This design was run with modified .lib files in place of the original ASAP7 PDK's. Gate delays, capacitances and power were changed (see the excerpt below), so these are not the results of the original ASAP7. The PDK's .lef, .gds and wire RC files are unchanged.

[config.mk]
export PLATFORM = asap7
export DESIGN_NAME = syscall_sequencer
export DESIGN_NICKNAME = d
export VERILOG_FILES = /design/src/rtl/syscall_pkg.sv /design/src/rtl/hex_ascii.sv /design/src/rtl/syscall_sequencer.sv
export SDC_FILE = /design/constraint.sdc
export NUM_CORES = 1
export LEC_CHECK = 0
export ABC_AREA = 0
export BC_NLDM_LIB_FILES = /design/modified/asap7sc7p5t_AO_RVT_FF_nldm_211120.lib /design/modified/asap7sc7p5t_INVBUF_RVT_FF_nldm_220122.lib /design/modified/asap7sc7p5t_OA_RVT_FF_nldm_211120.lib /design/modified/asap7sc7p5t_SIMPLE_RVT_FF_nldm_211120.lib /design/modified/asap7sc7p5t_SEQ_RVT_FF_nldm_220123.lib
export BUFFER_PORTS_ARGS = -buffer_cell BUFx2_ASAP7_75t_R
export CAP_MARGIN = 20
export CORE_MARGIN = 1.5
export CORE_UTILIZATION = 30
export CORNER = BC
export CTS_BUF_LIST = BUFx16f_ASAP7_75t_R
export CTS_CLUSTER_SIZE = 40
export DETAILED_ROUTE_END_ITERATION = 10
export GPL_TIMING_DRIVEN = 0
export HOLD_SLACK_MARGIN = 12.0
export SYNTH_ARGS = -nofsm -noshare
export SYNTH_HDL_FRONTEND = slang
export SYNTH_SLANG_ARGS = --single-unit
export TNS_END_PERCENT = 1
[constraint.sdc]
# times in ps, capacitances in fF
create_clock -name clk -period 199 [get_ports clk]
set_input_delay 39.8 -clock clk [delete_from_list [all_inputs] [get_ports clk]]
set_output_delay 39.8 -clock clk [all_outputs]
set_load 0.5 [all_outputs]
[src/rtl/syscall_pkg.sv]
// Shared types and constants for the SYSCALL sequencer: FSM states, service codes, funct field.
package syscall_pkg;

  typedef enum logic [2:0] {
    StIdle,
    StDispatch,
    StHex,
    StChar,
    StStr,
    StDone,
    StHalt
  } state_e;

  localparam logic [31:0] SvcPrintInt  = 32'd1;
  localparam logic [31:0] SvcPrintStr  = 32'd4;
  localparam logic [31:0] SvcExit      = 32'd10;
  localparam logic [31:0] SvcPrintChar = 32'd11;

  localparam logic [5:0] FunctSyscall = 6'h0C;

  // Little-endian byte lane of a memory word.
  function automatic logic [7:0] lane_byte(input logic [31:0] word, input logic [1:0] lane);
    return word[{lane, 3'b000} +: 8];
  endfunction

endpackage

[src/rtl/hex_ascii.sv]
// Converts one 4-bit nibble to its uppercase ASCII hex digit (0-9, A-F).
module hex_ascii (
  input  logic [3:0] nibble_i,
  output logic [7:0] ascii_o
);

  always_comb begin
    if (nibble_i < 4'd10) begin
      ascii_o = 8'h30 + {4'h0, nibble_i};
    end else begin
      ascii_o = 8'h37 + {4'h0, nibble_i};
    end
  end

endmodule

[src/rtl/syscall_sequencer.sv]
// SYSCALL service sequencer: print_int (hex), print_char, print_string and exit.
// Define SYSCALL_STRING_EN to enable print_string and the data-memory port.
module syscall_sequencer
  import syscall_pkg::*;
#(
  parameter int unsigned MAX_STR_LEN = 256
) (
  input  logic        clk,
  input  logic        reset,
  input  logic        syscall,
  input  logic [31:0] v0,
  input  logic [31:0] a0,
  output logic [31:0] dmem_addr,
  input  logic [31:0] dmem_rdata,
  output logic        out_valid,
  output logic [7:0]  out_data,
  input  logic        out_ready,
  output logic        stall,
  output logic        halted,
  output logic        bad_syscall
);

  state_e      state_q;
  state_e      st;
  logic [31:0] v0_q;
  logic [31:0] a0_q;
  logic [2:0]  hex_cnt_q;
  logic [4:0]  shamt;
  logic [3:0]  nibble;
  logic [7:0]  hex_char;
  logic        svc_ok;
  logic        xfer;

  // Outputs decode from IDLE while reset is held so nothing leaks out during reset.
  assign st   = reset ? StIdle : state_q;
  assign xfer = out_valid & out_ready;

  assign shamt  = {~hex_cnt_q, 2'b00};
  assign nibble = a0_q[shamt +: 4];

  hex_ascii u_hex_ascii (
    .nibble_i (nibble),
    .ascii_o  (hex_char)
  );

`ifdef SYSCALL_STRING_EN
  localparam int unsigned CntW = $clog2(MAX_STR_LEN + 1);

  logic [31:0]     ptr_q;
  logic [CntW-1:0] str_cnt_q;
  logic [7:0]      str_byte;

  assign str_byte = lane_byte(dmem_rdata, ptr_q[1:0]);
`else
  logic unused_str;
  assign unused_str = ^{dmem_rdata, MAX_STR_LEN};
`endif

  always_comb begin
    case (v0_q)
      SvcPrintInt, SvcPrintChar, SvcExit: svc_ok = 1'b1;
`ifdef SYSCALL_STRING_EN
      SvcPrintStr:                        svc_ok = 1'b1;
`endif
      default:                            svc_ok = 1'b0;
    endcase
  end

  always_ff @(posedge clk) begin
    if (reset) begin
      state_q   <= StIdle;
      v0_q      <= '0;
      a0_q      <= '0;
      hex_cnt_q <= '0;
`ifdef SYSCALL_STRING_EN
      ptr_q     <= '0;
      str_cnt_q <= '0;
`endif
    end else begin
      case (state_q)
        StIdle: begin
          if (syscall) begin
            v0_q    <= v0;
            a0_q    <= a0;
            state_q <= StDispatch;
          end
        end
        StDispatch: begin
          hex_cnt_q <= '0;
`ifdef SYSCALL_STRING_EN
          ptr_q     <= a0_q;
          str_cnt_q <= '0;
`endif
          if (!svc_ok) begin
            state_q <= StDone;
          end else begin
            case (v0_q)
              SvcPrintInt:  state_q <= StHex;
              SvcPrintChar: state_q <= StChar;
              SvcExit:      state_q <= StHalt;
              default:      state_q <= StStr;
            endcase
          end
        end
        StHex: begin
          if (xfer) begin
            hex_cnt_q <= hex_cnt_q + 3'd1;
            if (hex_cnt_q == 3'd7) state_q <= StDone;
          end
        end
        StChar: begin
          if (xfer) state_q <= StDone;
        end
        StStr: begin
`ifdef SYSCALL_STRING_EN
          if (str_byte == 8'h00) begin
            state_q <= StDone;
          end else if (xfer) begin
            ptr_q     <= ptr_q + 32'd1;
            str_cnt_q <= str_cnt_q + 1'b1;
            if (str_cnt_q == CntW'(MAX_STR_LEN - 1)) state_q <= StDone;
          end
`else
          state_q <= StDone;
`endif
        end
        StDone:  state_q <= StIdle;
        StHalt:  state_q <= StHalt;
        default: state_q <= StIdle;
      endcase
    end
  end

  always_comb begin
    out_valid = 1'b0;
    out_data  = 8'h00;
    stall     = 1'b0;
    dmem_addr = 32'h0;
    case (st)
      StIdle:     stall = syscall;
      StDispatch: stall = 1'b1;
      StHex: begin
        stall     = 1'b1;
        out_valid = 1'b1;
        out_data  = hex_char;
      end
      StChar: begin
        stall     = 1'b1;
        out_valid = 1'b1;
        out_data  = a0_q[7:0];
      end
      StStr: begin
        stall     = 1'b1;
`ifdef SYSCALL_STRING_EN
        out_valid = |str_byte;
        out_data  = str_byte;
        dmem_addr = {ptr_q[31:2], 2'b00};
`endif
      end
      StHalt:     stall = 1'b1;
      default:    stall = 1'b0;
    endcase
  end

  assign halted      = (st == StHalt);
  assign bad_syscall = (st == StDispatch) & ~svc_ok;

endmodule

[asap7_excerpts/config.mk]
# Excerpt of asap7/config.mk
# A value set with ?= is a default, which the design's own settings replace.
export DONT_USE_CELLS          = *x1p*_ASAP7* *xp*_ASAP7*
export DONT_USE_CELLS          += SDF* ICG*
export IO_PLACER_H             ?= M4
export IO_PLACER_V             ?= M5
export MIN_ROUTING_LAYER       ?= M2
export MIN_CLK_ROUTING_LAYER   ?= M4
export MAX_ROUTING_LAYER       ?= M7
[asap7_excerpts/tech.lef]
# Excerpt of asap7/lef/asap7_tech_1x_201209.lef
LAYER M1
  TYPE ROUTING ;
  DIRECTION VERTICAL ;
  PITCH 0.036 ;
  WIDTH 0.018 ;
END M1
LAYER M2
  TYPE ROUTING ;
  DIRECTION HORIZONTAL ;
  WIDTH 0.018 ;
  PITCH 0.045 0.036 ;
END M2
LAYER M3
  TYPE ROUTING ;
  DIRECTION VERTICAL ;
  PITCH 0.036 ;
  WIDTH 0.018 ;
END M3
LAYER M4
  TYPE ROUTING ;
  DIRECTION HORIZONTAL ;
  PITCH 0.048 ;
  WIDTH 0.024 ;
END M4
LAYER M5
  TYPE ROUTING ;
  DIRECTION VERTICAL ;
  PITCH 0.048 ;
  WIDTH 0.024 ;
END M5
LAYER M6
  TYPE ROUTING ;
  DIRECTION HORIZONTAL ;
  PITCH 0.064 ;
  WIDTH 0.032 ;
END M6
LAYER M7
  TYPE ROUTING ;
  DIRECTION VERTICAL ;
  PITCH 0.064 ;
  WIDTH 0.032 ;
  TYPE ROUTING ;
  DIRECTION VERTICAL ;
END M7
# Excerpt of asap7/lef/asap7sc7p5t_28_R_1x_220121a.lef
SITE asap7sc7p5t
  CLASS CORE ;
  SIZE 0.054 BY 0.270 ;
END asap7sc7p5t
[asap7_excerpts/setRC.tcl]
# Excerpt of asap7/setRC.tcl
# Resistance in kohm and capacitance in fF, per um of wire. Final timing uses extracted values instead.
set_layer_rc -layer M2 -resistance 4.62311E-02 -capacitance 1.84542E-01
set_layer_rc -layer M3 -resistance 3.63251E-02 -capacitance 1.53955E-01
set_layer_rc -layer M4 -resistance 2.03083E-02 -capacitance 1.89434E-01
set_layer_rc -layer M5 -resistance 1.93005E-02 -capacitance 1.71593E-01
set_layer_rc -layer M6 -resistance 1.18619E-02 -capacitance 1.76146E-01
set_layer_rc -layer M7 -resistance 1.25311E-02 -capacitance 1.47030E-01
set_wire_rc -signal -resistance 3.23151E-02 -capacitance 1.73323E-01
set_wire_rc -clock -resistance 5.13971E-02 -capacitance 1.44549E-01
[asap7_excerpts/modified/cells.lib]
/* modified .lib: these are not the original PDK's values */
/* An excerpt, not the whole library; the values are the modified ones that the flow read. Cells:
   for some kinds of gate, the type with the most instances after synthesis of the first run. Some
   cells of the worst setup path after layout of the first run are included. Some of that path's
   arcs have their delay table, with only the index points near the path's slews and loads. Of an
   arc's conditions, only those that set its delay on the path are kept. Further tables are
   examples, with their first few index points only. Units and nominal conditions, the same in each
   file, are given once. Everything else is left out. */
/* /design/modified/asap7sc7p5t_AO_RVT_FF_nldm_211120.lib (modified) */
library (asap7sc7p5t_AO_RVT_FF_nldm_211120) {
  delay_model : table_lookup;
  capacitive_load_unit (1,ff);
  leakage_power_unit : "1pW";
  time_unit : "1ps";
  voltage_unit : "1V";
  nom_voltage : 0.77;
  lu_table_template (delay_template_7x7_x1) {
    variable_1 : input_net_transition;
    variable_2 : total_output_net_capacitance;
  }
  cell (AO21x1_ASAP7_75t_R) {
    area : 0.08748;
    leakage_power () {
      value : 55.7703;
    }
    pin (Y) {
      direction : output;
      function : "(A1 * A2) + (B)";
      max_capacitance : 46.08;
    }
    pin (A1) {
      direction : input;
      capacitance : 0.818411;
      rise_capacitance : 0.818411;
      fall_capacitance : 0.807308;
    }
    pin (A2) {
      direction : input;
      capacitance : 0.837108;
      rise_capacitance : 0.837108;
      fall_capacitance : 0.836881;
    }
    pin (B) {
      direction : input;
      capacitance : 0.837491;
      rise_capacitance : 0.8274;
      fall_capacitance : 0.837491;
    }
  }
  cell (AOI221x1_ASAP7_75t_R) {
    area : 0.20412;
    pin (Y) {
      direction : output;
      function : "(!A1 * !B1 * !C) + (!A1 * !B2 * !C) + (!A2 * !B1 * !C) + (!A2 * !B2 * !C)";
      max_capacitance : 46.08;
      timing () {
        related_pin : "C";
        timing_sense : negative_unate;
        timing_type : combinational;
        when : "(A1 * !A2 * B1 * !B2)";
        cell_rise (delay_template_7x7_x1) {
          index_1 ("5, 10, 20");
          index_2 ("5.76, 11.52");
          values ( \
            "18.6586, 32.9906", \
            "19.5524, 33.877", \
            "21.4789, 35.8254" \
          );
        }
      }
    }
    pin (A1) {
      direction : input;
      capacitance : 1.28788;
      rise_capacitance : 1.26535;
      fall_capacitance : 1.28788;
    }
    pin (A2) {
      direction : input;
      capacitance : 1.22722;
      rise_capacitance : 1.21404;
      fall_capacitance : 1.22722;
    }
    pin (B1) {
      direction : input;
      capacitance : 1.29104;
      rise_capacitance : 1.27046;
      fall_capacitance : 1.29104;
    }
    pin (B2) {
      direction : input;
      capacitance : 1.2371;
      rise_capacitance : 1.22489;
      fall_capacitance : 1.2371;
    }
    pin (C) {
      direction : input;
      capacitance : 1.25841;
      rise_capacitance : 1.25841;
      fall_capacitance : 1.25686;
    }
  }
}
/* /design/modified/asap7sc7p5t_INVBUF_RVT_FF_nldm_220122.lib (modified) */
library (asap7sc7p5t_INVBUF_RVT_FF_nldm_211120) {
  lu_table_template (delay_template_7x7_x1) {
    variable_1 : input_net_transition;
    variable_2 : total_output_net_capacitance;
  }
  cell (BUFx12_ASAP7_75t_R) {
    area : 0.23328;
    pin (Y) {
      direction : output;
      function : "A";
      max_capacitance : 368.64;
      timing () {
        related_pin : "A";
        timing_sense : positive_unate;
        timing_type : combinational;
        cell_fall (delay_template_7x7_x1) {
          index_1 ("10, 20, 40");
          index_2 ("5.76, 11.52");
          values ( \
            "15.2857, 16.9356", \
            "18.106, 19.7472", \
            "22.999, 24.6764" \
          );
        }
      }
    }
    pin (A) {
      direction : input;
      capacitance : 1.3095;
      rise_capacitance : 1.30655;
      fall_capacitance : 1.3095;
    }
  }
  cell (BUFx2_ASAP7_75t_R) {
    area : 0.0729;
    leakage_power () {
      value : 50.4476;
    }
    pin (Y) {
      direction : output;
      function : "A";
      max_capacitance : 92.16;
    }
    pin (A) {
      direction : input;
      capacitance : 0.565501;
      rise_capacitance : 0.565501;
      fall_capacitance : 0.565172;
    }
  }
  cell (INVx1_ASAP7_75t_R) {
    area : 0.04374;
    leakage_power () {
      value : 29.0284;
    }
    pin (Y) {
      direction : output;
      function : "!A";
      max_capacitance : 46.08;
      timing () {
        related_pin : "A";
        timing_sense : negative_unate;
        timing_type : combinational;
        cell_rise (delay_template_7x7_x1) {
          index_1 ("5, 10");
          index_2 ("0.72, 1.44, 2.88");
          values ( \
            "3.4492, 4.76071, 7.32886", \
            "4.43076, 5.87751, 8.43409" \
          );
        }
      }
    }
    pin (A) {
      direction : input;
      capacitance : 0.957202;
      rise_capacitance : 0.957149;
      fall_capacitance : 0.957202;
    }
  }
}
/* /design/modified/asap7sc7p5t_OA_RVT_FF_nldm_211120.lib (modified) */
library (asap7sc7p5t_OA_RVT_FF_nldm_211120) {
  lu_table_template (delay_template_7x7_x1) {
    variable_1 : input_net_transition;
    variable_2 : total_output_net_capacitance;
  }
  power_lut_template (power_template_7x7_x1) {
    variable_1 : input_transition_time;
    variable_2 : total_output_net_capacitance;
  }
  cell (OA211x2_ASAP7_75t_R) {
    area : 0.11664;
    leakage_power () {
      value : 88.9947;
    }
    pin (Y) {
      direction : output;
      function : "(A1 * B * C) + (A2 * B * C)";
      max_capacitance : 92.16;
      timing () {
        related_pin : "B";
        timing_sense : positive_unate;
        timing_type : combinational;
        when : "(A1 * A2 * C)";
        cell_fall (delay_template_7x7_x1) {
          index_1 ("5, 10, 20");
          index_2 ("1.44, 2.88, 5.76");
          values ( \
            "19.4339, 21.6218, 25.0974", \
            "20.6374, 22.8229, 26.3064", \
            "23.0145, 25.203, 28.6879" \
          );
        }
      }
      internal_power () {
        related_pin : "C";
        when : "(!A1 * A2 * B)";
        rise_power (power_template_7x7_x1) {
          index_1 ("5, 10, 20");
          index_2 ("1.44, 2.88");
          values ( \
            "0.384575, 0.394628", \
            "0.381009, 0.390722", \
            "0.376582, 0.384788" \
          );
        }
      }
    }
    pin (A1) {
      direction : input;
      capacitance : 0.806337;
      rise_capacitance : 0.799592;
      fall_capacitance : 0.806337;
    }
    pin (A2) {
      direction : input;
      capacitance : 0.849924;
      rise_capacitance : 0.8494;
      fall_capacitance : 0.849924;
    }
    pin (B) {
      direction : input;
      capacitance : 0.651155;
      rise_capacitance : 0.651155;
      fall_capacitance : 0.641134;
    }
    pin (C) {
      direction : input;
      capacitance : 0.666419;
      rise_capacitance : 0.666419;
      fall_capacitance : 0.654322;
    }
  }
}
/* /design/modified/asap7sc7p5t_SIMPLE_RVT_FF_nldm_211120.lib (modified) */
library (asap7sc7p5t_SIMPLE_RVT_FF_nldm_250407) {
  lu_table_template (delay_template_7x7) {
    variable_1 : input_net_transition;
    variable_2 : total_output_net_capacitance;
  }
  power_lut_template (power_template_7x7) {
    variable_1 : input_transition_time;
    variable_2 : total_output_net_capacitance;
  }
  cell (AND2x2_ASAP7_75t_R) {
    area : 0.08748;
    cell_leakage_power : 106.012;
    leakage_power () {
      value : 106.012;
    }
    pin (Y) {
      direction : output;
      function : "(A * B)";
      max_capacitance : 92.16;
    }
    pin (A) {
      direction : input;
      capacitance : 0.723875;
      rise_capacitance : 0.723875;
      fall_capacitance : 0.709422;
    }
    pin (B) {
      direction : input;
      capacitance : 0.738574;
      rise_capacitance : 0.737458;
      fall_capacitance : 0.738574;
    }
  }
  cell (AND2x4_ASAP7_75t_R) {
    area : 0.1458;
    pin (Y) {
      direction : output;
      function : "(A * B)";
      max_capacitance : 184.32;
      timing () {
        related_pin : "B";
        timing_sense : positive_unate;
        timing_type : combinational;
        cell_fall (delay_template_7x7) {
          index_1 ("5, 10");
          index_2 ("2.88, 5.76");
          values ( \
            "12.2028, 14.2238", \
            "13.7038, 15.7214" \
          );
        }
      }
    }
    pin (A) {
      direction : input;
      capacitance : 1.44421;
      rise_capacitance : 1.44421;
      fall_capacitance : 1.41527;
    }
    pin (B) {
      direction : input;
      capacitance : 1.39174;
      rise_capacitance : 1.38927;
      fall_capacitance : 1.39174;
    }
  }
  cell (NAND2x1_ASAP7_75t_R) {
    area : 0.08748;
    cell_leakage_power : 40.8928;
    leakage_power () {
      value : 40.8928;
    }
    pin (Y) {
      direction : output;
      function : "(!A) + (!B)";
      max_capacitance : 46.08;
      timing () {
        related_pin : "A";
        timing_sense : negative_unate;
        timing_type : combinational;
        cell_rise (delay_template_7x7) {
          index_1 ("5, 10");
          index_2 ("0.72, 1.44");
          values ( \
            "5.58356, 7.02518", \
            "6.76367, 8.2139" \
          );
        }
      }
      internal_power () {
        related_pin : "B";
        rise_power (power_template_7x7) {
          index_1 ("5, 10, 20");
          index_2 ("0.72, 1.44, 2.88");
          values ( \
            "0.3082, 0.336963, 0.36328", \
            "0.281097, 0.306051, 0.335077", \
            "0.271515, 0.286444, 0.306471" \
          );
        }
      }
    }
    pin (A) {
      direction : input;
      capacitance : 1.18688;
      rise_capacitance : 1.18688;
      fall_capacitance : 1.14984;
    }
    pin (B) {
      direction : input;
      capacitance : 1.1886;
      rise_capacitance : 1.18683;
      fall_capacitance : 1.1886;
    }
  }
  cell (NOR2x1_ASAP7_75t_R) {
    area : 0.08748;
    cell_leakage_power : 28.8999;
    leakage_power () {
      value : 28.8999;
    }
    pin (Y) {
      direction : output;
      function : "(!A * !B)";
      max_capacitance : 46.08;
      timing () {
        related_pin : "B";
        timing_sense : negative_unate;
        timing_type : combinational;
        cell_fall (delay_template_7x7) {
          index_1 ("5, 10");
          index_2 ("0.72, 1.44");
          values ( \
            "4.38109, 5.76686", \
            "5.39124, 6.89496" \
          );
        }
      }
    }
    pin (A) {
      direction : input;
      capacitance : 1.41627;
      rise_capacitance : 1.36858;
      fall_capacitance : 1.41627;
    }
    pin (B) {
      direction : input;
      capacitance : 1.43545;
      rise_capacitance : 1.43545;
      fall_capacitance : 1.4329;
    }
  }
  cell (OR3x1_ASAP7_75t_R) {
    area : 0.08748;
    cell_leakage_power : 50.9647;
    leakage_power () {
      value : 50.9647;
    }
    pin (Y) {
      direction : output;
      function : "(A) + (B) + (C)";
      max_capacitance : 46.08;
      timing () {
        related_pin : "A";
        timing_sense : positive_unate;
        timing_type : combinational;
        cell_rise (delay_template_7x7) {
          index_1 ("5, 10, 20");
          index_2 ("0.72, 1.44, 2.88");
          values ( \
            "7.28944, 8.80825, 11.655", \
            "8.31631, 9.83704, 12.6893", \
            "9.71893, 11.2616, 14.1529" \
          );
        }
      }
    }
    pin (A) {
      direction : input;
      capacitance : 0.797508;
      rise_capacitance : 0.797508;
      fall_capacitance : 0.79601;
    }
    pin (B) {
      direction : input;
      capacitance : 0.748088;
      rise_capacitance : 0.733781;
      fall_capacitance : 0.748088;
    }
    pin (C) {
      direction : input;
      capacitance : 0.788447;
      rise_capacitance : 0.772459;
      fall_capacitance : 0.788447;
    }
  }
  cell (TIELOx1_ASAP7_75t_R) {
    area : 0.04374;
    cell_leakage_power : 1.42434;
    leakage_power () {
      value : 1.42434;
    }
    pin (L) {
      direction : output;
      function : "0";
    }
  }
}
/* /design/modified/asap7sc7p5t_SEQ_RVT_FF_nldm_220123.lib (modified) */
library (asap7sc7p5t_SEQ_RVT_FF_nldm_220123) {
  lu_table_template (delay_template_7x7) {
    variable_1 : input_net_transition;
    variable_2 : total_output_net_capacitance;
  }
  power_lut_template (passive_power_template_7x1) {
    variable_1 : input_transition_time;
  }
  cell (DFFHQNx1_ASAP7_75t_R) {
    area : 0.2916;
    leakage_power () {
      value : 116.037;
    }
    pin (QN) {
      direction : output;
      function : "IQN";
      max_capacitance : 46.08;
      timing () {
        related_pin : "CLK";
        timing_sense : non_unate;
        timing_type : rising_edge;
        cell_fall (delay_template_7x7) {
          index_1 ("5, 10");
          index_2 ("0.72, 1.44");
          values ( \
            "22.2325, 24.6944", \
            "23.2847, 25.7488" \
          );
        }
      }
    }
    pin (CLK) {
      direction : input;
      capacitance : 0.694273;
      rise_capacitance : 0.688207;
      fall_capacitance : 0.694273;
      internal_power () {
        when : "(!D * !QN)";
        fall_power (passive_power_template_7x1) {
          index_1 ("5, 10, 20");
          values ( \
            "0.773734, 0.767489, 0.76193" \
          );
        }
      }
    }
    pin (D) {
      direction : input;
      capacitance : 0.826395;
      rise_capacitance : 0.826395;
      fall_capacitance : 0.82361;
    }
    ff (IQN,IQNN) {
      clocked_on : "CLK";
      next_state : "!D";
    }
  }
}
# results with the modified .lib
== The excerpt's cells in the synthesized netlist of the first run ==
Cells by type
  OA211x2: number 76, area of all instances 8.865 µm²
  NAND2x1: number 73, area of all instances 6.386 µm²
  DFFHQNx1: number 70, area of all instances 20.412 µm²
  BUFx2: number 53, area of all instances 3.864 µm²
  INVx1: number 27, area of all instances 1.181 µm²
  AO21x1: number 22, area of all instances 1.925 µm²
  NOR2x1: number 11, area of all instances 0.962 µm²
  OR3x1: number 8, area of all instances 0.700 µm²
  AND2x2: number 7, area of all instances 0.612 µm²
  AOI221x1: number 1, area of all instances 0.204 µm²
  AND2x4: number 1, area of all instances 0.146 µm²
  TIELOx1: number 1, area of all instances 0.044 µm²
  types not in the excerpt (24): number 69, area of all instances 8.136 µm²
  all cells: number 419, area of all instances 53.436 µm²

== Slew, load and delay along the final worst setup path of the first run ==
With extracted wires. A load is pins plus wire; the timer also models wire resistance, so a delay can differ from the table's value at that load.
Launch
  kind: reg-to-output
  clock arrival at the launching flip-flop: 30.3 ps
Arcs
  DFFHQNx1: arc CLK->QN, edges rise->fall, input wire delay 0.0 ps, slew at the input 9.0 ps, load capacitance 1.33 fF, cell delay 25.1 ps, arrival at the output 55.4 ps
  BUFx12: arc A->Y, edges fall->fall, input wire delay 0.0 ps, slew at the input 11.4 ps, load capacitance 4.78 fF, cell delay 15.3 ps, arrival at the output 70.8 ps
  AND2x4: arc B->Y, edges fall->fall, input wire delay 0.2 ps, slew at the input 6.5 ps, load capacitance 2.30 fF, cell delay 12.2 ps, arrival at the output 83.2 ps
  OA211x2: arc B->Y, edges fall->fall, input wire delay 0.2 ps, slew at the input 5.9 ps, load capacitance 0.91 fF, cell delay 18.8 ps, arrival at the output 102.3 ps
  AO21x1: arc B->Y, edges fall->fall, input wire delay 0.1 ps, slew at the input 7.4 ps, load capacitance 1.70 fF, cell delay 12.0 ps, arrival at the output 114.4 ps
  AOI221x1: arc C->Y, edges fall->rise, input wire delay 0.2 ps, slew at the input 8.1 ps, load capacitance 6.84 fF, cell delay 21.2 ps, arrival at the output 135.8 ps
  BUFx3: arc A->Y, edges rise->rise, input wire delay 1.5 ps, slew at the input 45.2 ps, load capacitance 3.02 fF, cell delay 17.7 ps, arrival at the output 155.0 ps
  NOR2x1: arc B->Y, edges rise->fall, input wire delay 0.2 ps, slew at the input 8.5 ps, load capacitance 0.79 fF, cell delay 5.2 ps, arrival at the output 160.4 ps
  AO221x1: arc B2->Y, edges fall->fall, input wire delay 0.1 ps, slew at the input 6.5 ps, load capacitance 0.93 fF, cell delay 13.6 ps, arrival at the output 174.0 ps
  BUFx2: arc A->Y, edges fall->fall, input wire delay 0.1 ps, slew at the input 6.5 ps, load capacitance 0.76 fF, cell delay 10.4 ps, arrival at the output 184.5 ps
At the end point
  arrival: 184.6 ps
  required time: 159.2 ps
  setup slack: -25.4 ps

# results with the modified .lib
==> reports/metrics.yaml, run 1 <==
placement:
  numPortBuffers: 77
  post_dp_cell_area_sq_um: 63.20
  dp_hpwl_microns: 1040
  place.gp.congestion: 0.5312
critical_path:
  timing.setup.critical_path_class: "flip-flop to primary output"
  worstSetupStartpoint: "hex_cnt_q[2]$_SDFFE_PP0P_"
  worstSetupEndpoint: "out_data[1]"
  worst_r2r_path_depth: 8
  reg2reg_slack_ps: 38
  cp_data_required_time_ps: 159
  critPathCaptureType: "primary output"
  regToRegStartpoint: "state_q[1]$_SDFFE_PP0P_"
  critical-path-max-stage-delay_ps: 25
  crit_slowest_cell: "DFFHQNx1_ASAP7_75t_R"
  path_cells: "BUFx12 > AND2x4 > OA211x2 > AO21x1 > AOI221x1 > BUFx3 > NOR2x1 > AO221x1 > BUFx2"
  crit_path_start_kind: "flip-flop"
  worst_r2r_endpoint: "a0_q[10]$_SDFFE_PP0P_"
  critical_path_peak_fanout: 5
  worst_ep_arrival_time_ps: 185
cts:
  hold_buffers: 0
  cts_buffers: 9
  clock_sinks: 70
  cts_max_level: 3
  clock_path_buffers: 2
  clock_latency_ps: 32
  cts_tree: "done"
  cts_root_buffer: "BUFx16f_ASAP7_75t_R"
  worst_setup_hold_path_clk_slew_ps: 10
layout:
  finalNetCount: 650
  final.fill_count: 890
  commonest_non_fill_non_tap_cells_in_the_layout: "BUFx2_ASAP7_75t_R (125), OA211x2_ASAP7_75t_R (76), NAND2x1_ASAP7_75t_R (72)"
  end_of_flow_core_utilization: 0.3948
  mostFrequentLayoutCell: "BUFx2_ASAP7_75t_R"
  area_delta_synth_final_pct: 27.20
  finalInstanceArea_sq_um: 67.97
  post_route_cells_drive_above_1_share: 0.5081
  num_antenna_cells: 0
synthesis:
  synth-seq-area-share: 0.3820
  ys_warn_count: 1
  synth_seq_cells: 70
  syn_inst: 419
  postSynthAreaPerCell_sq_um: 0.1275
  post_synth_instance_area_sq_um: 53.44
  ys_types: 36
sta:
  finalSetupViolCount: 8
  slew_headroom: 0.8458
  period_share: 1.128
  worst_slew_pin_slew_ps: 49.34
  worst_slack_ps: -25.41
  min_period_ps: 224.4
  grt_setup_unrepaired: "yes"
  worst_hold_slack_ps: 25.33
  maxSlewViolCount: 0
  worst_clock_skew_ps: 3.086
  hold_violations: 0
  tns_ps: -159.5
  clock.fmax_ghz: 4.456
power:
  cellPowerDensity_nw_per_um2: 30960
  max-vdd-ir-drop_mv: 10.21
  power.static_leakage_nw: 32.28
  power.total_mw: 2.105
route:
  aggregate_routed_wire_length_microns: 1340
  via_count: 4180
  post_drt_via_cell_ratio: 6.421
  detailedRoute.firstPassIterationCount: 4
  avgRoutedWirePerCell_microns: 2.058
  detail_route.iter0.violations: 128
  postRouteAntennaNets: 0
  drc: 0
floorplan:
  start_util: 0.3104
  std_cell_rows: 48
  core_area_sq_um: 172.2
  floorplan.die.height_microns: 16.35
  floorplan.die_area_sq_um: 267.2
  top_level_ports: 144
  die_width_microns: 16.35
hold_path:
  hold_path.class: "input pin to flip-flop"
grt:
  grt_first_pass_wirelength_microns: 2048
  aggregate_global_routing_overflow: 0
  largest_net_degree_at_the_start_of_global_routing: 14
  globalRouteTotalUtil: 0.06078
  first_global_vias: 4022
flow_run:
  max_cap_violations: 0
status:
  status: "finished with violations"
  violations: "negative setup slack"
cell usage after synthesis, drive strengths merged:
cell | count | area [sq um]
OAI21 | 2 | 0.2333
AO32 | 4 | 0.4666
AO21 | 23 | 2.027
AND3 | 6 | 0.5249
DFFHQN | 70 | 20.41
NAND3 | 1 | 0.1604
NOR3 | 1 | 0.1604
NAND2 | 74 | 6.532
AND2 | 8 | 0.7582
OA211 | 76 | 8.865
AO221 | 3 | 0.4666
OR3 | 9 | 0.8019
OR2 | 4 | 0.3499
INV | 28 | 1.283
AND5 | 5 | 0.5832
AND4 | 4 | 0.4082
AOI221 | 1 | 0.2041
OR4 | 2 | 0.2187
TIELO | 1 | 0.04374
NOR2 | 12 | 1.108
BUF | 66 | 5.701
AOI21 | 2 | 0.2333
AOI211 | 1 | 0.1750
OAI22 | 2 | 0.2916
OA21 | 14 | 1.429
state kept, by name, indices dropped and copies added (netlist names):
name       count
state_q        3
a0_q          32
hex_cnt_q      3
v0_q          32
cell families (layout without fill, tap and decap cells):
group | Yosys count | after routing | synth area share
DFF | 70 | 70 | 0.3820
and+or+nand+nor | 126 | 126 | 0.2172
buffers and inverters | 94 | 199 | 0.1307
other | 1 | 32 | 0.0008186
AOI/OAI and AO/OA | 128 | 128 | 0.2693
metrics by stage:
| step | worst slack, ps | cells |
|---|---|---|
| 2_1_floorplan | 15.24 | 450 |
| 3_3_place_gp | -2.810 | 623 |
| 3_5_place_dp | -4.078 | 623 |
| 4_1_cts | -25.26 | 651 |
| 5_1_grt | -30.88 | 651 |
| 6_report | -25.41 | 651 |
report_power, final:
group | switching [mW] | internal [mW] | total (mW)
Combinational | 0.191 | 0.269 | 0.460
Sequential | 0.0440 | 0.654 | 0.698
Clock | 0.316 | 0.631 | 0.946
critical path, delay by kind of cell (launching register included):
kind | cells | cell delay, ps
AOI/OAI and AO/OA | 4 | 66
buffers and inverters | 3 | 43
DFF | 1 | 25
and+or+nand+nor | 2 | 17
repair_timing:
item / 4_1_cts / 5_1_grt
setup endpoints to repair: 8 / 8
setup buffers: 11 / 0
gates cloned: 1 / 0
pin swaps: 15 / 5
resized for setup: 12 / 1
final cells by class:
class / count / area [sq um] / area share
Multi-Input combinational cell: 254 / 26.16 / 0.3848
Sequential cell: 70 / 20.41 / 0.3003
Timing Repair Buffer: 89 / 6.823 / 0.1004
Buffer: 66 / 5.642 / 0.08301
Clock buffer: 9 / 2.887 / 0.04247
Tap cell: 96 / 2.799 / 0.04118
Tie cell: 32 / 1.400 / 0.02059
Inverter: 28 / 1.283 / 0.01888
Clock inverter: 7 / 0.5686 / 0.008366
metal layers:
layer  wire length (microns)  up-vias  track usage
M1                         -     1662            -
M2                       514     2184       0.1288
M3                       577      258       0.1113
M4                       146       74      0.02882
M5                       101        2      0.02995
M6                         0        0            0
M7                         0        -            0
worst min path at each step:
| stage | from | cells after the start | to | slack, ps |
|---|---|---|---|---|
| floorplan | v0_q[12]$_SDFFE_PP0P_ | 2 | v0_q[12]$_SDFFE_PP0P_ | 40 |
| global route | v0[13] | 2 | v0_q[13]$_SDFFE_PP0P_ | 23 |
| finish | v0[6] | 2 | v0_q[6]$_SDFFE_PP0P_ | 25 |
| global placement | v0_q[26]$_SDFFE_PP0P_ | 2 | v0_q[26]$_SDFFE_PP0P_ | 40 |
| detailed placement | v0_q[26]$_SDFFE_PP0P_ | 2 | v0_q[26]$_SDFFE_PP0P_ | 40 |
| CTS | v0[6] | 2 | v0_q[6]$_SDFFE_PP0P_ | 25 |
Power figures use the tool's default switching activity.
==> inputs of run 2 (changes only) <==
Settings changed: CORE_UTILIZATION 30 to 52, PLACE_DENSITY set to 0.82.
# results with the modified .lib
==> run 2 against run 1 <==
  * The flow still finishes with violations (negative setup slack)
  * Critical path depth up 1
  * Wire length down 9.1%
  * Clock skew about the same
  * Utilization up 27 points
  * Power down 0.58%
  * Sequential share of layout area up 0.19 points
  * Die area down 35%
  * Sequential cell count unchanged
  * Sequential power about the same
  * Cell count down 3.4%
  * Clock-buffer cell count unchanged
==> reports/metrics.yaml, run 2 (synthesis gave the netlist of run 1 again) <==
critical_path:
  timing.critical_path.max_delay_family: "compound AO/OA/AOI/OAI gates"  # unchanged
  timing.setup.critical_path_class: "flip-flop to primary output"  # unchanged
  crit_slowest_cell: "DFFHQNx1_ASAP7_75t_R"  # unchanged
  cp_data_required_time_ps: 159  # about the same
  crit_buf_inv: 4  # was 3
  reg2reg_slack_ps: 39  # was 38 ps
  critPathMostFrequentCell: "BUFx3_ASAP7_75t_R"
  path_cells: "BUFx12 > BUFx12f > BUFx3 > NAND2x1 > OA21x2 > AO21x2 > AOI211x1 > OA211x2 > AO221x2 > BUFx3"  # was BUFx12 > AND2x4 > OA211x2 > AO21x1 > AOI221x1 > BUFx3 > NOR2x1 > AO221x1 > BUFx2
  critical_path_peak_fanout: 6  # was 5
  worst_ep_arrival_time_ps: 184  # was 185 ps
  crit_path_start_kind: "flip-flop"  # unchanged
  critPathCaptureType: "primary output"  # unchanged
  critical-path-max-stage-delay_ps: 25  # about the same
route:
  wl_m2_microns: 450  # was 514 microns
  postRouteAntennaNets: 0  # unchanged
  post_drt_via_cell_ratio: 6.634  # was 6.421
  detail_route.iter0.violations: 138  # was 128
  aggregate_routed_wire_length_microns: 1218  # was 1340 microns
  avgRoutedWirePerCell_microns: 1.936  # was 2.058 microns
  drc: 0  # unchanged
  route.m3.wl_microns: 553  # was 577 microns
  m4_length_microns: 144  # was 146 microns
  detailedRoute.firstPassIterationCount: 5  # was 4
  via_count: 4173  # was 4180
power:
  max-vdd-ir-drop_mv: 13.48  # was 10.21 mV
  power.total_mw: 2.092  # was 2.105 mW
  cellPowerDensity_nw_per_um2: 30980  # was 30960 nW/um^2
  power.static_leakage_nw: 32.45  # was 32.28 nW
status:
  status: "finished with violations"  # unchanged
  violations: "negative setup slack"  # unchanged
cts:
  cts_buffers: 9  # unchanged
  hold_buffers: 0  # unchanged
  clock_latency_ps: 31  # was 32 ps
  cts_tree: "done"  # unchanged
  cts_max_level: 3  # unchanged
  clock_path_buffers: 2  # unchanged
  worst_setup_hold_path_clk_slew_ps: 8  # was 10 ps
  clock_sinks: 70  # unchanged
  cts_root_buffer: "BUFx16f_ASAP7_75t_R"  # unchanged
layout:
  finalNetCount: 650  # unchanged
  num_antenna_cells: 0  # unchanged
  largestRegisters: "a0_q x32, v0_q x32"  # unchanged
  post_route_cells_drive_above_1_share: 0.5099  # was 0.5081
  mostFrequentLayoutCell: "BUFx2_ASAP7_75t_R"  # unchanged
  finalInstanceArea_sq_um: 67.55  # was 67.97 sq um
  commonest_non_fill_non_tap_cells_in_the_layout: "BUFx2_ASAP7_75t_R (124), OA211x2_ASAP7_75t_R (76), NAND2x1_ASAP7_75t_R (71)"  # was BUFx2_ASAP7_75t_R (125), OA211x2_ASAP7_75t_R (76), NAND2x1_ASAP7_75t_R (72)
  area_delta_synth_final_pct: 26.41  # was 27.20%
floorplan:
  start_util: 0.5297  # was 0.3104
  top_level_ports: 144  # unchanged
  die_width_microns: 13.14  # was 16.35 microns
  floorplan.die_area_sq_um: 172.6  # was 267.2 sq um
  floorplan.die.height_microns: 13.14  # was 16.35 microns
  std_cell_rows: 37  # was 48
  core_area_sq_um: 100.9  # was 172.2 sq um
grt:
  globalRouteTotalUtil: 0.08507  # was 0.06078
  largest_net_degree_at_the_start_of_global_routing: 13  # was 14
  first_global_vias: 3963  # was 4022
  aggregate_global_routing_overflow: 0  # unchanged
  grt_first_pass_wirelength_microns: 1935  # was 2048 microns
flow_run:
  max_cap_violations: 0  # unchanged
sta:
  grt_setup_unrepaired: "yes"  # unchanged
  clock.fmax_ghz: 4.475  # was 4.456 GHz
  worst_clock_skew_ps: 3.094  # was 3.086 ps
  slew_headroom: 0.8852  # was 0.8458
  maxSlewViolCount: 0  # unchanged
  finalSetupViolCount: 8  # unchanged
  min_period_ps: 223.5  # was 224.4 ps
  worst_slack_ps: -24.46  # was -25.41 ps
  period_share: 1.123  # was 1.128
  hold_violations: 0  # unchanged
  worst_slew_pin_slew_ps: 36.74  # was 49.34 ps
placement:
  numPortBuffers: 77  # unchanged
  dp_hpwl_microns: 910.1  # was 1040 microns
  place.gp.congestion: 0.5395  # was 0.5312
  post_dp_cell_area_sq_um: 62.56  # was 63.20 sq um
hold_path:
  hold_path.class: "input pin to flip-flop"  # unchanged
## run 2: cell types whose count changed in the layout (fill, tap and decap cells not counted)
cell,previous run,this run
BUFx2_ASAP7_75t_R,125,124
NAND2x2_ASAP7_75t_R,2,3
BUFx12_ASAP7_75t_R,2,1
BUFx4f_ASAP7_75t_R,3,2
INVx3_ASAP7_75t_R,1,4
INVx5_ASAP7_75t_R,4,1
NAND2x1_ASAP7_75t_R,72,71
BUFx3_ASAP7_75t_R,21,19
BUFx6f_ASAP7_75t_R,3,7
BUFx12f_ASAP7_75t_R,1,2
## run 2: report_power, final
part           internal (mW)  switching (mW)  total, mW  leakage, nW
sequential             0.655          0.0437      0.698         8.72
clock                  0.625           0.300      0.925         1.98
combinational          0.277           0.192      0.469         21.8
## run 2: final timing paths
check | start | endpoint | cells past startpoint
setup / recovery | hex_cnt_q[1]$_SDFFE_PP0P_ | out_data[0] | 10
hold / removal | v0[6] | v0_q[6]$_SDFFE_PP0P_ | 2
setup reg to reg | state_q[0]$_SDFFE_PP0P_ | a0_q[27]$_SDFFE_PP0P_ | 8
hold reg to reg | v0_q[26]$_SDFFE_PP0P_ | v0_q[26]$_SDFFE_PP0P_ | 2
## run 2: layout make-up
cell class | count | area [sq um]
flip-flops and latches | 70 | 20.41
multi-input cells | 254 | 26.21
tie cells | 32 | 1.400
fillers | 536 | 33.33
clock buffers | 9 | 2.887
well taps | 74 | 2.158
inverters | 28 | 1.283
clock inverters | 7 | 0.4811
plain buffers | 66 | 5.672
repair buffers | 89 | 7.042
## run 2: worst reg2reg max path: stages, from the launching register on
cell                  delay (ps)
DFFHQNx1_ASAP7_75t_R          24
BUFx3_ASAP7_75t_R             17
AND3x1_ASAP7_75t_R            19
BUFx3_ASAP7_75t_R             16
NAND2x1_ASAP7_75t_R           10
BUFx3_ASAP7_75t_R             17
BUFx3_ASAP7_75t_R             21
NAND2x1_ASAP7_75t_R           12
OA211x2_ASAP7_75t_R           15
## run 2: routing by layer
| layer | global-route usage | up-vias | part of all wire |
|---|---|---|---|
| M7 | 0 | - | 0 |
| M6 | 0 | 0 | 0 |
| M5 | 0.04072 | 0 | 0.057 |
| M4 | 0.03557 | 69 | 0.12 |
| M3 | 0.1568 | 289 | 0.45 |
| M2 | 0.1850 | 2153 | 0.37 |
| M1 | - | 1662 | - |
## run 2: metrics by stage
step	worst slack, ps	hold slack [ps]	setup TNS (ps)	util	cells
after floorplan	15.24	39.65	0	-	450
after global placement	-1.086	40.37	-1.086	0.6202	601
after detailed placement	-1.115	40.35	-1.115	0.6202	601
after CTS	-22.52	25.45	-142.4	0.6696	629
after global routing	-28.20	24.94	-186.3	0.6696	629
final	-24.46	26.30	-147.4	0.6696	629
## run 2: timing repair
item,CTS,global route
gates cloned,1,0
gates resized for setup,16,0
endpoints found under the setup margin,8,8
setup buffers,11,0
pin swaps,18,0
==> inputs of run 3 (changes only) <==
Clock period 199 ps to 240 ps, I/O delays scaled along.
# results with the modified .lib
==> run 3 against run 2 <==
  * The run now ends clean
  * Global-route usage fell by 0.28 points
  * Utilization fell by 0.97 points
  * Combinational power fell by 19%
  * Clock-buffer cell count did not move
  * Clock power fell by 17%
  * Worst setup slack improved by 31 ps
==> reports/metrics.yaml, run 3 (synthesis gave the netlist of run 1 again) <==
hold_path:
  worst_hold_path.num_cells: 2  # unchanged
  hold_path.class: "input pin to flip-flop"  # unchanged
  worstHoldEndpoint: "v0_q[13]$_SDFFE_PP0P_"  # was v0_q[6]$_SDFFE_PP0P_
  hold_path_startpoint: "v0[13]"  # was v0[6]
grt:
  m2_usage: 0.1809  # was 0.1850
  gr-max-usage-layer: "M2"  # unchanged
  routing_usage_on_m3: 0.1485  # was 0.1568
  first_global_vias: 3885  # was 3963
  globalRouteTotalUtil: 0.08231  # was 0.08507
  grt_first_pass_wirelength_microns: 1877  # was 1935 microns
  largest_net_degree_at_the_start_of_global_routing: 13  # unchanged
  grt.m4_usage: 0.03489  # was 0.03557
  aggregate_global_routing_overflow: 0  # unchanged
floorplan:
  top_level_ports: 144  # unchanged
  floorplan.die.height_microns: 13.14  # unchanged
  std_cell_rows: 37  # unchanged
  core_area_sq_um: 100.9  # unchanged
  start_util: 0.5297  # unchanged
  floorplan.die_area_sq_um: 172.6  # unchanged
  die_width_microns: 13.14  # unchanged
layout:
  area_delta_synth_final_pct: 24.58  # was 26.41%
  mostFrequentLayoutCell: "BUFx2_ASAP7_75t_R"  # unchanged
  num_antenna_cells: 0  # unchanged
  end_of_flow_core_utilization: 0.6599  # was 0.6696
  largestRegisters: "a0_q x32, v0_q x32"  # unchanged
  finalInstanceArea_sq_um: 66.57  # was 67.55 sq um
  post_route_cells_drive_above_1_share: 0.5000  # was 0.5099
  layout.cells.non_filler: 624  # was 629
  commonest_non_fill_non_tap_cells_in_the_layout: "BUFx2_ASAP7_75t_R (130), OA211x2_ASAP7_75t_R (76), NAND2x1_ASAP7_75t_R (73)"  # was BUFx2_ASAP7_75t_R (124), OA211x2_ASAP7_75t_R (76), NAND2x1_ASAP7_75t_R (71)
  finalNetCount: 645  # was 650
cts:
  clock_sinks: 70  # unchanged
  clock_path_buffers: 2  # unchanged
  cts_tree: "done"  # unchanged
  worst_setup_hold_path_clk_slew_ps: 9  # was 8 ps
  cts_max_level: 3  # unchanged
  cts_buffers: 9  # unchanged
  clock_latency_ps: 31  # about the same
  cts_root_buffer: "BUFx16f_ASAP7_75t_R"  # unchanged
critical_path:
  reg2reg_slack_ps: 80  # was 39 ps
  worst_r2r_path_depth: 8  # unchanged
  critical_path_peak_fanout: 7  # was 6
  critPathCaptureType: "primary output"  # unchanged
  cp_data_required_time_ps: 192  # was 159 ps
  worst_ep_arrival_time_ps: 186  # was 184 ps
  crit_path_start_kind: "flip-flop"  # unchanged
  regToRegStartpoint: "state_q[0]$_SDFFE_PP0P_"  # unchanged
  timing.setup.critical_path_class: "flip-flop to primary output"  # unchanged
  worst_r2r_endpoint: "a0_q[27]$_SDFFE_PP0P_"  # unchanged
sta:
  tns_ps: 0  # was -147.4 ps
  worst_clock_skew_ps: 2.841  # was 3.094 ps
  worst_slew_pin_slew_ps: 36.65  # was 36.74 ps
  period_share: 0.9738
  finalSetupViolCount: 0  # was 8
  grt_setup_unrepaired: "no"  # was yes
  hold_violations: 0  # unchanged
  min_period_ps: 233.7
  worst_hold_slack_ps: 34.54  # was 26.30 ps
  clock.fmax_ghz: 4.279
  worst_slack_ps: 6.290  # was -24.46 ps
  slew_headroom: 0.8855  # was 0.8852
  maxSlewViolCount: 0  # unchanged
placement:
  place_worst_setup_slack_ps: 31.68  # was -1.115 ps
  dp.cells: 601  # unchanged
  place.gp.congestion: 0.5395  # unchanged
  dp_hpwl_microns: 910.1  # unchanged
  post_dp_cell_area_sq_um: 62.56  # unchanged
  numPortBuffers: 77  # unchanged
power:
  switching_share: 0.2560  # was 0.2562
  combinationalPowerShare: 0.221  # was 0.224
  seqPwrFrac: 0.335  # was 0.334
  power.static_leakage_nw: 31.50  # was 32.45 nW
  clock_power_share: 0.444  # was 0.442
  cellPowerDensity_nw_per_um2: 25920  # was 30980 nW/um^2
  power.net_switching_mw: 0.4417  # was 0.5361 mW
  power.total_mw: 1.726  # was 2.092 mW
  max-vdd-ir-drop_mv: 10.25  # was 13.48 mV
  internal_power_mw: 1.284  # was 1.556 mW
flow_run:
  max_cap_violations: 0  # unchanged
route:
  aggregate_routed_wire_length_microns: 1187  # was 1218 microns
  detail_route.iter0.violations: 110  # was 138
  avgRoutedWirePerCell_microns: 1.902  # was 1.936 microns
  via_count: 4117  # was 4173
  detailedRoute.firstPassIterationCount: 4  # was 5
  postRouteAntennaNets: 0  # unchanged
  drc: 0  # unchanged
  post_drt_via_cell_ratio: 6.598  # was 6.634
status:
  status: "completed"  # was finished with violations
-- run 3: power by group through the flow --
stage | sequential, mW | combinational (mW) | clock [mW]
floorplan | 0.585 | 0.316 | 0
global placement | 0.588 | 0.370 | 0
detailed placement | 0.588 | 0.372 | 0
CTS | 0.579 | 0.378 | 0.768
global route | 0.581 | 0.394 | 0.783
finish | 0.579 | 0.381 | 0.766
-- run 3: worst max path at each step --
stage               slack (ps)                 startpoint           to  cells after the start
floorplan                   48  hex_cnt_q[1]$_SDFFE_PP0P_  out_data[0]                      8
global route               0.5  hex_cnt_q[1]$_SDFFE_PP0P_  out_data[6]                      9
CTS                          2  hex_cnt_q[1]$_SDFFE_PP0P_  out_data[6]                      9
global placement            32  hex_cnt_q[1]$_SDFFE_PP0P_  out_data[0]                      9
finish                       6  hex_cnt_q[1]$_SDFFE_PP0P_  out_data[6]                      9
detailed placement          32  hex_cnt_q[1]$_SDFFE_PP0P_  out_data[0]                      9
-- run 3: per-layer routing --
layer	vias to the layer above	wire (microns)
M4	77	137
M3	293	532
M5	2	73
M2	2093	444
M7	-	0
M6	0	0
M1	1652	-
-- run 3: area by class of cell --
cell class                      count  area, sq um
Fill cell                         543        34.31
Multi-Input combinational cell    254        26.00
Sequential cell                    70        20.41
Timing Repair Buffer               84        6.284
Buffer                             66        5.672
Clock buffer                        9        2.887
Tap cell                           74        2.158
Tie cell                           32        1.400
Inverter                           28        1.283
Clock inverter                      7       0.4811
-- run 3: timing repair --
item,in CTS,in global routing
hold buffers,0,0
resized for setup,0,1
endpoints found under the setup margin,1,2
endpoints found under the hold margin,0,0
setup buffers,2,5
pin swaps,0,2
-- run 3: worst max-delay path, cell delays in order (launching register included) --
cell and delay, ps:
DFFHQNx1_ASAP7_75t_R 26, BUFx12_ASAP7_75t_R 15, BUFx3_ASAP7_75t_R 10, NAND2x1_ASAP7_75t_R 4, OA211x2_ASAP7_75t_R 20, OR3x1_ASAP7_75t_R 21
AOI211x1_ASAP7_75t_R 16, NOR2x2_ASAP7_75t_R 13, AO32x1_ASAP7_75t_R 18, BUFx2_ASAP7_75t_R 11
